<file path="src/rtl/serial_fas.sv">
// Bit-serial N-bit adder/subtractor: one fas cell plus a carry flip-flop, LSB first.
// Latches operands on start, produces one result bit per clock, and pulses done after N cycles.

module fas (
  input  logic a,
  input  logic b,
  input  logic cin,
  input  logic a_ns,
  output logic s,
  output logic cout
);
  logic b_eff;

  // Subtract folds into the add path by inverting B; the caller seeds cin with 1.
  assign b_eff = b ^ ~a_ns;
  assign s     = a ^ b_eff ^ cin;
  assign cout  = (a & b_eff) | (cin & (a ^ b_eff));
endmodule

module serial_fas #(
  parameter int N = 8
) (
  input  logic         clk,
  input  logic         rst,
  input  logic         start,
  input  logic [N-1:0] a,
  input  logic [N-1:0] b,
  input  logic         a_ns,
  output logic         busy,
  output logic         done,
  output logic [N-1:0] s,
  output logic         cout,
  output logic         ovf
);
  localparam int CW = (N > 1) ? $clog2(N) : 1;

  typedef enum logic {IDLE, RUN} state_t;

  state_t        state_q, state_d;
  logic [N-1:0]  a_sr, b_sr;
  logic [N-2:0]  r_sr;
  logic [N-1:0]  res_next;
  logic          ns_q;
  logic          carry_q;
  logic [CW-1:0] cnt;
  logic          last;
  logic          bit_s, bit_c;

  fas u_fas (
    .a    (a_sr[0]),
    .b    (b_sr[0]),
    .cin  (carry_q),
    .a_ns (ns_q),
    .s    (bit_s),
    .cout (bit_c)
  );

  assign last     = (cnt == CW'(N - 1));
  assign res_next = {bit_s, r_sr};

  // Overflow: carry into the MSB differs from the carry out of it.
  function automatic logic calc_ovf(input logic c_in_msb, input logic c_out_msb);
    return c_in_msb ^ c_out_msb;
  endfunction

  always_ff @(posedge clk) begin
    if (rst) state_q <= IDLE;
    else     state_q <= state_d;
  end

  always_comb begin
    state_d = state_q;
    case (state_q)
      IDLE:    if (start) state_d = RUN;
      RUN:     if (last)  state_d = IDLE;
      default: state_d = IDLE;
    endcase
  end

  always_comb begin
    busy = (state_q == RUN);
  end

  always_ff @(posedge clk) begin
    if (rst) begin
      a_sr    <= '0;
      b_sr    <= '0;
      r_sr    <= '0;
      ns_q    <= 1'b0;
      carry_q <= 1'b0;
      cnt     <= '0;
      done    <= 1'b0;
      s       <= '0;
      cout    <= 1'b0;
      ovf     <= 1'b0;
    end else begin
      done <= 1'b0;
      case (state_q)
        IDLE: begin
          if (start) begin
            a_sr    <= a;
            b_sr    <= b;
            ns_q    <= a_ns;
            carry_q <= ~a_ns;
            cnt     <= '0;
          end
        end
        RUN: begin
          a_sr    <= {1'b0, a_sr[N-1:1]};
          b_sr    <= {1'b0, b_sr[N-1:1]};
          r_sr    <= res_next[N-1:1];
          carry_q <= bit_c;
          cnt     <= cnt + CW'(1);
          // The MSB is processed on this edge, so the result is complete here.
          if (last) begin
            s    <= res_next;
            cout <= bit_c;
            ovf  <= calc_ovf(carry_q, bit_c);
            done <= 1'b1;
          end
        end
        default: ;
      endcase
    end
  end
endmodule

</file>
<file path="config.mk">
export PLATFORM = ihp-sg13g2
export DESIGN_NAME = serial_fas
export DESIGN_NICKNAME = d
export VERILOG_FILES = /design/src/rtl/serial_fas.sv
export SDC_FILE = /design/constraint.sdc
export NUM_CORES = 1
export LEC_CHECK = 0
export BUFFER_PORTS_ARGS = -buffer_cell sg13g2_buf_2
export CORE_ASPECT_RATIO = 1.1
export CORE_MARGIN = 18
export CORE_UTILIZATION = 41
export DETAILED_ROUTE_END_ITERATION = 10
export SLEW_MARGIN = 20
export SYNTH_ARGS = -nofsm -noshare
export SYNTH_HDL_FRONTEND = slang
export SYNTH_SLANG_ARGS = --single-unit
</file>
<file path="constraint.sdc">
create_clock -name clk -period 0.9 [get_ports clk]
set_input_delay 0.18 -clock clk [delete_from_list [all_inputs] [get_ports clk]]
set_output_delay 0.18 -clock clk [all_outputs]
set_load 0.02 [all_outputs]
</file>
Word level (Yosys, flattened, before mapping). Cells that the tools add are included.

Input bits: 20. Output and inout port bits: 12. Register bits after elaboration: 40.

Muxes and demuxes: 12. Reductions and logical operators: 3. Bitwise operators: 10. $add $sub $neg: 1. Equality and inequality tests: 2.

Operator list (number): 8-bit one-hot mux with 2 select lines (2); 8-bit two-way mux (2); 3-bit one-hot mux with 2 select lines (1); 1-bit two-way mux (4); 1-bit one-hot mux with 2 select lines (2); 2-bit AND reduction (2); 1-bit XOR (4); 3-bit by 1-bit adder with 3-bit output (second input constant) (1); 3-bit equality test (second input constant) (1); 3-bit two-way mux (1); 1-bit inverter (3); 1-bit AND (2); 2-bit != test (second input constant) (1); 2-bit OR reduction (1); 1-bit bitwise OR (1).

Depth between registers and ports, before layout. Gate-level depths: netlist (run 1).

Depth in word-level cells: 6. Gate-level depth with buffers: 6. Depth with buffers taken out: 4.

Hierarchy. Synthesis (run 1) repeated with hierarchy kept, for this count alone.

Cells, all modules: 203. Area, all modules: 3665.1 um2.

By module, submodules not included: serial_fas (cells each 197, area an instance 3590.7 um2, times used 1, sequential area each 1959.6 um2); fas (cells each 6, area an instance 74.4 um2, times used 1, sequential area each 0.0 um2).

Worst setup path before layout (run 1). Ideal clock, no wire load.

Path type: reg-to-reg. From: register state_q, in the netlist busy. To: register cout. Cell stages (with the launch flop): 7. Data required time: 782 ps. Period minus slack after synthesis: 902 ps. Data arrival time: 784 ps. Setup slack: -2 ps. Path through: dfrbpq_1 > buf_8 > nand4_1 > nor2b_1 > buf_4 > a22oi_1 > inv_1.

Longest elaborated chain between the ends: 1.

Ends and longest elaborated chain: start, declared (RTL line 39) `state_t state_q, state_d;`; start signal, assigned (RTL line 68) `else state_q <= state_d;`; 2-bit AND reduction (no source line); end signal, assigned (RTL line 117) `cout <= bit_c;`; end, declared (RTL line 32) `output logic cout,`.

Every way passes these cells. A chain may end at the register's enable or synchronous reset.

Worst setup path in the final report (run 1).
From: register state_q, in the netlist busy. To: output port busy.

RTL lines: end, declared (RTL line 29) `output logic busy,`.

No word-level cell between the ends.

==> flow_summary_export.csv, run 1 <==
group,metric,value,unit
route,ant_nets,0,
min_path,hp-start,"rst",
min_path,holdPathStages,2,
worst_setup_path,cpMostUsedCell,"buf_8",
die,fp-row-count,25,
route,drc,0,
layout,final_cell_mix,"tiehi (40), dfrbpq_1 (37), buf_2 (34)",
timing,worst_pin_slew,169,ps
power,power.total,3.74,mW
worst_setup_path,cp_top_family,"buffers and inverters",
place,routabilityCongestion,0.471,
min_path,min_path_type,"in -> reg",
clock_network,path_clk_slew,50,ps
clock_network,numCtsBuffers,9,
synthesis,synth.avg_cell_area,18.0,µm²
synthesis,synth-seq-cells,40,
die,initial_core_util,42.1,%
clock_network,clockBufferDepth,2,
global_route,grt_max_degree,9,
layout,finalInstanceArea,0.00441,mm²
global_route,antenna_found_initial,0,
power,powerDensity,848,mW/mm²
die,die_area,0.0163,mm²
outcome,status,"finished clean",
timing,skew,7.23,ps
worst_setup_path,path_depth,3,
worst_setup_path,end_kind,"output pin",
synthesis,synth_cell_types,21,
timing,finalSetupViolations,0,
timing,finalHoldViolCount,0,
route,drtPass1Iterations,4,
synthesis,seq_area_frac_synth,56.7,%
worst_setup_path,crit_arrival,670,ps
power,leakage,255,nW
layout,final_common_cell,"tiehi",
power,vdd_drop_max,3720,µV
route,num_vias,1407,
route,drt_wl_total,5600,µm
worst_setup_path,ff2ff_setup_slack,60,ps
timing,slew_headroom,93.3,%
worst_setup_path,slowest_delay,200,ps
timing,holdWs,143,ps
min_path,min_to,"r_sr[6]$_SDFFE_PP0P_",
worst_setup_path,crit_fanout,7,
synthesis,yosysWarnings,1,
layout,syn_to_final_growth,27.6,%
worst_setup_path,crit_path_top_delay_cell,"dfrbpq_2",
clock_network,root_buffer,"buf_4",
worst_setup_path,crit_chain,"buf_8 -> buf_8 -> buf_8",
worst_setup_path,r2r_cells,5,
clock_network,cts_tree,"built",
layout,diodes,0,
timing,grt_setup_unrepaired,"true",
worst_setup_path,path_buf_inv,3,
timing,fmax,1180,MHz
timing,drv_fanout,0,
die,die_y,132,µm
run,max_cap_viol_count,0,
global_route,grt_first_pass_wirelength,8810,µm
die,core,0.00821,mm²
route,via_per_inst,4.80,
timing,slew_viol_final,0,
global_route,grt_use_total,4.91,%
worst_setup_path,worstReg2RegEnd,"s[7]$_SDFFE_PP0P_",
die,chipWidth,124,µm
timing,fin_crit,847,ps
layout,final_nets,308,
synthesis,synthesis.area,0.00346,mm²
route,drt_iter0_markers,65,
place,numPortBuffers,31,
worst_setup_path,worstReg2RegStart,"busy$_SDFF_PP0_",
worst_setup_path,cp_data_required_time,720,ps
die,taps,0,
route,wl_per_cell,19.1,µm
place,dpl.hpwl,4270,µm
clock_network,clkSinkCount,40,
global_route,overflow,0,
clock_network,insertion_delay,230,ps
timing,fin_crit_sh,94.1,%
layout,drive_above_1_share,19.5,%
die,ios,32,
place,postPlaceCellArea,0.00415,mm²
global_route,grt_pass1_vias,1487,
clock_network,htree_levels,3,
synthesis,synth_cells,192,
worst_setup_path,startpoint_type,"flip-flop",
worst_setup_path,crit_type,"reg -> out",
[worst reg2reg max path: stages, from the launching register on]
cell	delay (ps)
dfrbpq_2	210
nand4_1	150
nor2b_2	140
buf_4	100
a22oi_1	90
inv_1	50
[synthesized netlist by cell type]
library cell | number | area, µm²
dfrbpq_1 | 40 | 1960
nand2b_1 | 21 | 191
nor2_1 | 20 | 145
mux2_1 | 16 | 290
o21ai_1 | 16 | 145
a21oi_1 | 14 | 127
inv_1 | 11 | 59.9
a22oi_1 | 10 | 108
nor2b_1 | 10 | 90.7
nand2_1 | 9 | 65.3
buf_1 | 6 | 43.5
buf_2 | 4 | 36.3
buf_4 | 3 | 43.5
nor3_1 | 3 | 27.2
xnor2_1 | 2 | 29.0
xor2_1 | 2 | 29.0
buf_8 | 1 | 23.6
nand3b_1 | 1 | 12.7
nand4_1 | 1 | 10.9
nor2_2 | 1 | 10.9
tiehi | 1 | 7.26
[logic make-up after synthesis]
group	count (synthesis)	share of synthesized area [%]
and+or+nand+nor	66	16.0
AOI/OAI and AO/OA	40	11.0
DFF	40	56.7
buffers and inverters	25	5.98
muxes	16	8.40
xor gates and xnor gates	4	1.68
other	1	0.210
[repair_timing]
item | 4_1_cts | 5_1_grt
hold buffers | 0 | 0
setup buffers | 0 | 3
pin swaps | 0 | 4
resized for setup | 4 | 4
gates cloned | 0 | 0
setup endpoints to repair | 1 | 11
[routing by layer]
metal / vias to the layer above / wire length [µm] / part of all wire (%) / GRT usage, %
Metal5: - / 0 / 0 / 0
Metal1: 822 / - / - / -
Metal3: 2 / 2340 / 42 / 7.63
Metal2: 583 / 3250 / 58 / 12.7
Metal4: 0 / 7 / 0.13 / 0
[power by group]
part           internal [mW]  total [mW]  switching [mW]
clock network          0.454       0.873           0.419
registers               2.49        2.52          0.0268
logic                  0.191       0.349           0.158
[worst max-delay path by stage]
stage	start	to	slack [ps]
2_1_floorplan	busy$_SDFF_PP0_	cout$_SDFFE_PP0P_	50
3_3_place_gp	start	a_sr[5]$_SDFFE_PP0P_	40
3_5_place_dp	cnt[2]$_SDFFE_PP0P_	s[7]$_SDFFE_PP0P_	30
4_1_cts	busy$_SDFF_PP0_	busy	6
5_1_grt	busy$_SDFF_PP0_	s[7]$_SDFFE_PP0P_	-5
6_report	busy$_SDFF_PP0_	busy	50
[stage by stage]
| stage | setup WS [ps] | util, % | std cells | setup TNS [ps] |
|---|---|---|---|---|
| after global routing | -4.87 | 53.7 | 293 | -7.24 |
| after global placement | 43.7 | 50.6 | 274 | 0 |
| final | 53.1 | 53.7 | 293 | 0 |
| after floorplan | 45.4 | - | 231 | 0 |
| after CTS | 6.00 | 53.2 | 290 | 0 |
| after detailed placement | 27.6 | 50.6 | 274 | 0 |
[flip-flops by register name (all words and copies together) (netlist names)]
| signal | count |
|---|---|
| a_sr | 8 |
| b_sr | 8 |
| busy | 1 |
| carry_q | 1 |
| cnt | 3 |
| cout | 1 |
| done | 1 |
| ns_q | 1 |
| ovf | 1 |
| r_sr | 7 |
| s | 8 |
[area by class of cell]
class | count | area [µm²]
tie | 40 | 290
multi-input combinational | 126 | 1290
sequential | 40 | 1970
inverter | 11 | 59.9
timing repair buffer | 60 | 626
fill | 487 | 3800
clock buffer | 16 | 181
(Power assumes the default switching activity.)
==> run 2, diff against run 1 <==
--- a/config.mk
+++ b/config.mk
@@ -10,6 +10,7 @@
 export CORE_MARGIN = 18
 export CORE_UTILIZATION = 41
 export DETAILED_ROUTE_END_ITERATION = 10
+export PLACE_DENSITY_LB_ADDON = 0.3
 export SLEW_MARGIN = 20
 export SYNTH_ARGS = -nofsm -noshare
 export SYNTH_HDL_FRONTEND = slang
==> constraint.sdc (replaced) <==
create_clock -name clk -period 0.9 [get_ports clk]
set_input_delay 0.18 -clock clk [delete_from_list [all_inputs] [get_ports clk]]
set_output_delay 0.18 -clock clk [all_outputs]
set_load 0.01 [all_outputs]
==> flow_summary_export.csv, run 2 (synthesized netlist as in run 1, its figures left out) <==
group,metric,value,unit
route,drt_wl_total,5440,µm
die,die_area,0.0163,mm²
worst_setup_path,startpoint_type,"flip-flop",
route,ant_nets,0,
power,leakage,257,nW
global_route,grt_use_total,4.95,%
layout,regArea,0.00196,mm²
die,chipWidth,124,µm
timing,setup_tns,0,ps
global_route,grt_pass1_vias,1537,
layout,syn_to_final_growth,24.6,%
die,initial_core_util,42.1,%
die,core,0.00821,mm²
worst_setup_path,end_kind,"flip-flop",
clock_network,clkSinkCount,40,
route,via_per_inst,4.90,
timing,slew_viol_final,0,
timing,finalSetupViolations,0,
worst_setup_path,crit_arrival,950,ps
worst_setup_path,crit_fanout,8,
die,ios,32,
clock_network,path_clk_slew,40,ps
die,taps,0,
timing,fin_crit_sh,93.2,%
clock_network,clockBufferDepth,2,
route,wl_per_cell,19.1,µm
route,drt_iter0_markers,49,
layout,final_cell_mix,"tiehi (40), dfrbpq_1 (39), buf_2 (39)",
place,postPlaceCellArea,0.00414,mm²
die,fp-row-count,25,
timing,worst_pin_slew,166,ps
worst_setup_path,crit_type,"reg -> reg",
clock_network,root_buffer,"buf_4",
layout,finalInstanceArea,0.00431,mm²
place,numPortBuffers,31,
clock_network,insertion_delay,220,ps
power,vdd_drop_max,22200,µV
worst_setup_path,cp_data_required_time,1010,ps
route,drc,0,
layout,post-route-util,52.5,%
route,num_vias,1396,
die,die_y,132,µm
layout,drive_above_1_share,20.0,%
min_path,min_path_type,"in -> reg",
layout,final_common_cell,"tiehi",
route,drtPass1Iterations,4,
run,max_cap_viol_count,0,
global_route,overflow,0,
clock_network,htree_levels,3,
layout,stdcell_count,285,
clock_network,cts_tree,"built",
layout,nFillCells,501,
outcome,status,"finished clean",
timing,drv_fanout,0,
timing,fmax,1190,MHz
timing,grt_setup_unrepaired,"true",
power,powerDensity,836,mW/mm²
timing,skew,3.13,ps
global_route,grt_max_degree,9,
clock_network,numCtsBuffers,9,
timing,finalHoldViolCount,0,
global_route,antenna_found_initial,0,
layout,final_nets,307,
place,dpl.hpwl,4220,µm
place,routabilityCongestion,0.465,
place,numPlacedInstances,276,
layout,multi_input_area,0.00129,mm²
timing,fin_crit,839,ps
power,power.total,3.60,mW
global_route,grt_first_pass_wirelength,8910,µm
layout,diodes,0,
layout,reg_top3,"a_sr: 8 flops, b_sr: 8 flops, s: 8 flops",
timing,slew_headroom,93.4,%
run 2: power breakdown:
part	switching (mW)	internal, mW
Combinational	0.156	0.178
Sequential	0.0239	2.49
Clock	0.386	0.366
Total	0.566	3.04
run 2: worst paths after layout:
path	start	endpoint	slack, ps	depth (start not counted)
setup / recovery	cnt[1]$_SDFFE_PP0P_	s[1]$_SDFFE_PP0P_	60	5
hold / removal	rst	cnt[0]$_SDFFE_PP0P_	140	2
setup reg to reg	cnt[1]$_SDFFE_PP0P_	s[1]$_SDFFE_PP0P_	60	5
hold reg to reg	r_sr[0]$_SDFFE_PP0P_	s[0]$_SDFFE_PP0P_	300	2
run 2: layer usage:
metal   wire [µm]  global-route usage, %
Metal2       2990                   12.8
Metal3       2390                   7.69
Metal5          0                      0
Metal4         60                      0
run 2: worst max-delay path, cell delays in order (launching register included):
cell,delay [ps]
dfrbpq_2,200
nand4_1,160
nor2b_2,140
buf_8,90
a22oi_1,80
inv_1,50
run 2: final cells by class:
cell class / count / share of cell area [%]
Inverter: 11 / 1.39
Clock buffer: 9 / 3.03
Multi-Input combinational cell: 126 / 29.9
Tie cell: 40 / 6.74
Timing Repair Buffer: 59 / 13.4
Sequential cell: 40 / 45.5
run 2: what timing repair did:
| action | 4_1_cts | 5_1_grt |
|---|---|---|
| gates resized for setup | 0 | 9 |
| setup buffers | 0 | 0 |
| hold buffers | 0 | 0 |
| setup endpoints to repair | 0 | 17 |
run 2: metrics by stage:
stage | hold WS (ps) | worst slack (ps)
4_1_cts | 124 | 33.9
6_report | 136 | 61.4
3_3_place_gp | 291 | 64.6
5_1_grt | 133 | -23.1
3_5_place_dp | 293 | 40.4
2_1_floorplan | 279 | 41.2
==> run 3, diff against run 2 <==
--- a/config.mk
+++ b/config.mk
@@ -6,9 +6,12 @@
 export NUM_CORES = 1
 export LEC_CHECK = 0
 export BUFFER_PORTS_ARGS = -buffer_cell sg13g2_buf_2
+export CELL_PAD_IN_SITES_DETAIL_PLACEMENT = 1
+export CELL_PAD_IN_SITES_GLOBAL_PLACEMENT = 1
 export CORE_ASPECT_RATIO = 1.1
 export CORE_MARGIN = 18
 export CORE_UTILIZATION = 41
+export CTS_BUF_LIST = sg13g2_buf_8
 export DETAILED_ROUTE_END_ITERATION = 10
 export PLACE_DENSITY_LB_ADDON = 0.3
 export SLEW_MARGIN = 20
==> constraint.sdc (replaced) <==
create_clock -name clk -period 1.1 [get_ports clk]
set_input_delay 0.22 -clock clk [delete_from_list [all_inputs] [get_ports clk]]
set_output_delay 0.22 -clock clk [all_outputs]
set_load 0.01 [all_outputs]
==> flow_summary_export.csv, run 3 (synthesized netlist as in run 1, its figures left out) <==
group,metric,value,unit
layout,stdcell_count,276,
worst_setup_path,end_kind,"output pin",
power,pwr-share-comb,7.5,%
route,drt_iter0_markers,50,
clock_network,cts_tree,"built",
timing,worst_pin_slew,302,ps
place,dpl.hpwl,4400,µm
layout,multi_input_area,0.00128,mm²
route,num_vias,1366,
timing,finalSetupViolations,0,
die,fp-row-count,25,
worst_setup_path,worstReg2RegEnd,"cout$_SDFFE_PP0P_",
global_route,antenna_found_initial,0,
clock_network,postCtsResizedCells,0,
timing,grt_setup_unrepaired,"false",
power,sequentialPowerShare,63.1,%
global_route,grt_pass1_vias,1520,
die,taps,0,
clock_network,insertion_delay,170,ps
timing,drv_fanout,0,
die,initial_core_util,42.1,%
clock_network,path_clk_slew,30,ps
layout,diodes,0,
route,drtPass1Iterations,4,
timing,setup_ws,101,ps
layout,final_cell_mix,"dfrbpq_1 (40), tiehi (40), buf_2 (34)",
worst_setup_path,crit_arrival,780,ps
worst_setup_path,crit_path_top_delay_cell,"dfrbpq_1",
run,max_cap_viol_count,0,
route,wl_per_cell,20.7,µm
clock_network,htree_levels,3,
min_path,min_to,"b_sr[7]$_SDFFE_PP0P_",
worst_setup_path,path_buf_inv,3,
timing,finalHoldViolCount,0,
place,routabilityCongestion,0.465,
die,die_area,0.0163,mm²
place,dp_slack,118,ps
place,numPlacedInstances,267,
route,drt_wl_total,5710,µm
layout,reg_top3,"a_sr: 8 flops, b_sr: 8 flops, s: 8 flops",
worst_setup_path,r2r_cells,5,
die,ios,32,
timing,setup_tns,0,ps
clock_network,numCtsBuffers,9,
timing,fin_crit,999,ps
worst_setup_path,startpoint_type,"flip-flop",
worst_setup_path,crit_fanout,8,
power,power.total,3.28,mW
worst_setup_path,crit_type,"reg -> out",
worst_setup_path,cp_data_required_time,880,ps
power,netSwitchingFraction,15.7,%
global_route,grt_use_total,5.27,%
place,numPortBuffers,31,
route,via_per_inst,4.95,
die,core,0.00821,mm²
timing,slew_headroom,87.9,%
timing,slew_viol_final,0,
clock_network,postCtsHoldBufs,0,
power,clockPowerShare,29.5,%
timing,fmax,1000,MHz
min_path,min_path_type,"in -> reg",
layout,regArea,0.00196,mm²
timing,fin_crit_sh,90.8,%
worst_setup_path,worstReg2RegStart,"cnt[0]$_SDFFE_PP0P_",
power,vdd_drop_max,6640,µV
global_route,grt_max_degree,9,
route,ant_nets,0,
min_path,hp-start,"b[7]",
worst_setup_path,crit_chain,"buf_1 -> buf_1 -> buf_2",
layout,syn_to_final_growth,22.4,%
clock_network,clkSinkCount,40,
worst_setup_path,ff2ff_setup_slack,110,ps
route,drc,0,
clock_network,root_buffer,"buf_8",
global_route,overflow,0,
worst_setup_path,cp_top_family,"buffers and inverters",
power,powerDensity,776,mW/mm²
die,chipWidth,124,µm
timing,skew,2.05,ps
outcome,status,"finished clean",
layout,final_nets,298,
worst_setup_path,cpMostUsedCell,"buf_1",
worst_setup_path,slowest_delay,180,ps
clock_network,cts_setup_buffers,0,
global_route,grt_first_pass_wirelength,9380,µm
power,internal_power,2.77,mW
clock_network,clockBufferDepth,2,
layout,drive_above_1_share,15.9,%
power,leakage,242,nW
die,die_y,132,µm
layout,nFillCells,574,
power,p_sw,0.516,mW
min_path,holdPathStages,3,
## run 3: cell type report
type	count	area share, %
tie cells	40	6.86
inverters	11	1.42
clock buffers	9	5.02
flip-flops and latches	40	46.3
repair buffers	50	10.0
multi-input cells	126	30.3
## run 3: worst max path at each step
stage / cells after the start / slack, ps / from / to
after global routing: 5 / 8 / cnt[0]$_SDFFE_PP0P_ / ovf$_SDFFE_PP0P_
final: 3 / 100 / busy$_SDFF_PP0_ / busy
after floorplan: 6 / 240 / busy$_SDFF_PP0_ / cout$_SDFFE_PP0P_
after detailed placement: 5 / 120 / cnt[0]$_SDFFE_PP0P_ / cout$_SDFFE_PP0P_
after global placement: 5 / 130 / start / ns_q$_SDFFE_PP0P_
after CTS: 3 / 80 / busy$_SDFF_PP0_ / busy
## run 3: metrics by stage
stage	area, µm²	hold slack (ps)	util, %
CTS	4230	240	51.5
global placement	4020	299	48.9
finish	4230	246	51.5
floorplan	3740	279	-
global route	4230	245	51.5
detailed placement	4020	298	48.9
## run 3: power groups by stage
stage                     Combinational [mW]  Clock (mW)  Sequential (mW)
after floorplan                        0.189           0             2.08
after global placement                 0.237           0             2.09
after detailed placement               0.242           0             2.09
after CTS                              0.245       0.991             2.07
after global routing                   0.274        1.05             2.08
final                                  0.245       0.968             2.07
## run 3: worst register-to-register path: stages (launching register included)
cell      delay, ps
dfrbpq_1        200
nand4_1          90
nor2b_1         300
buf_2           180
a22oi_1          80
inv_1            40
## run 3: routing by layer
metal,vias to the layer above,wire length (µm),part of all wire (%),global-route usage [%]
Metal3,4,2170,38,7.13
Metal2,569,3530,62,15.0
Metal5,-,0,0,0
Metal1,793,-,-,-
Metal4,0,15,0.26,0
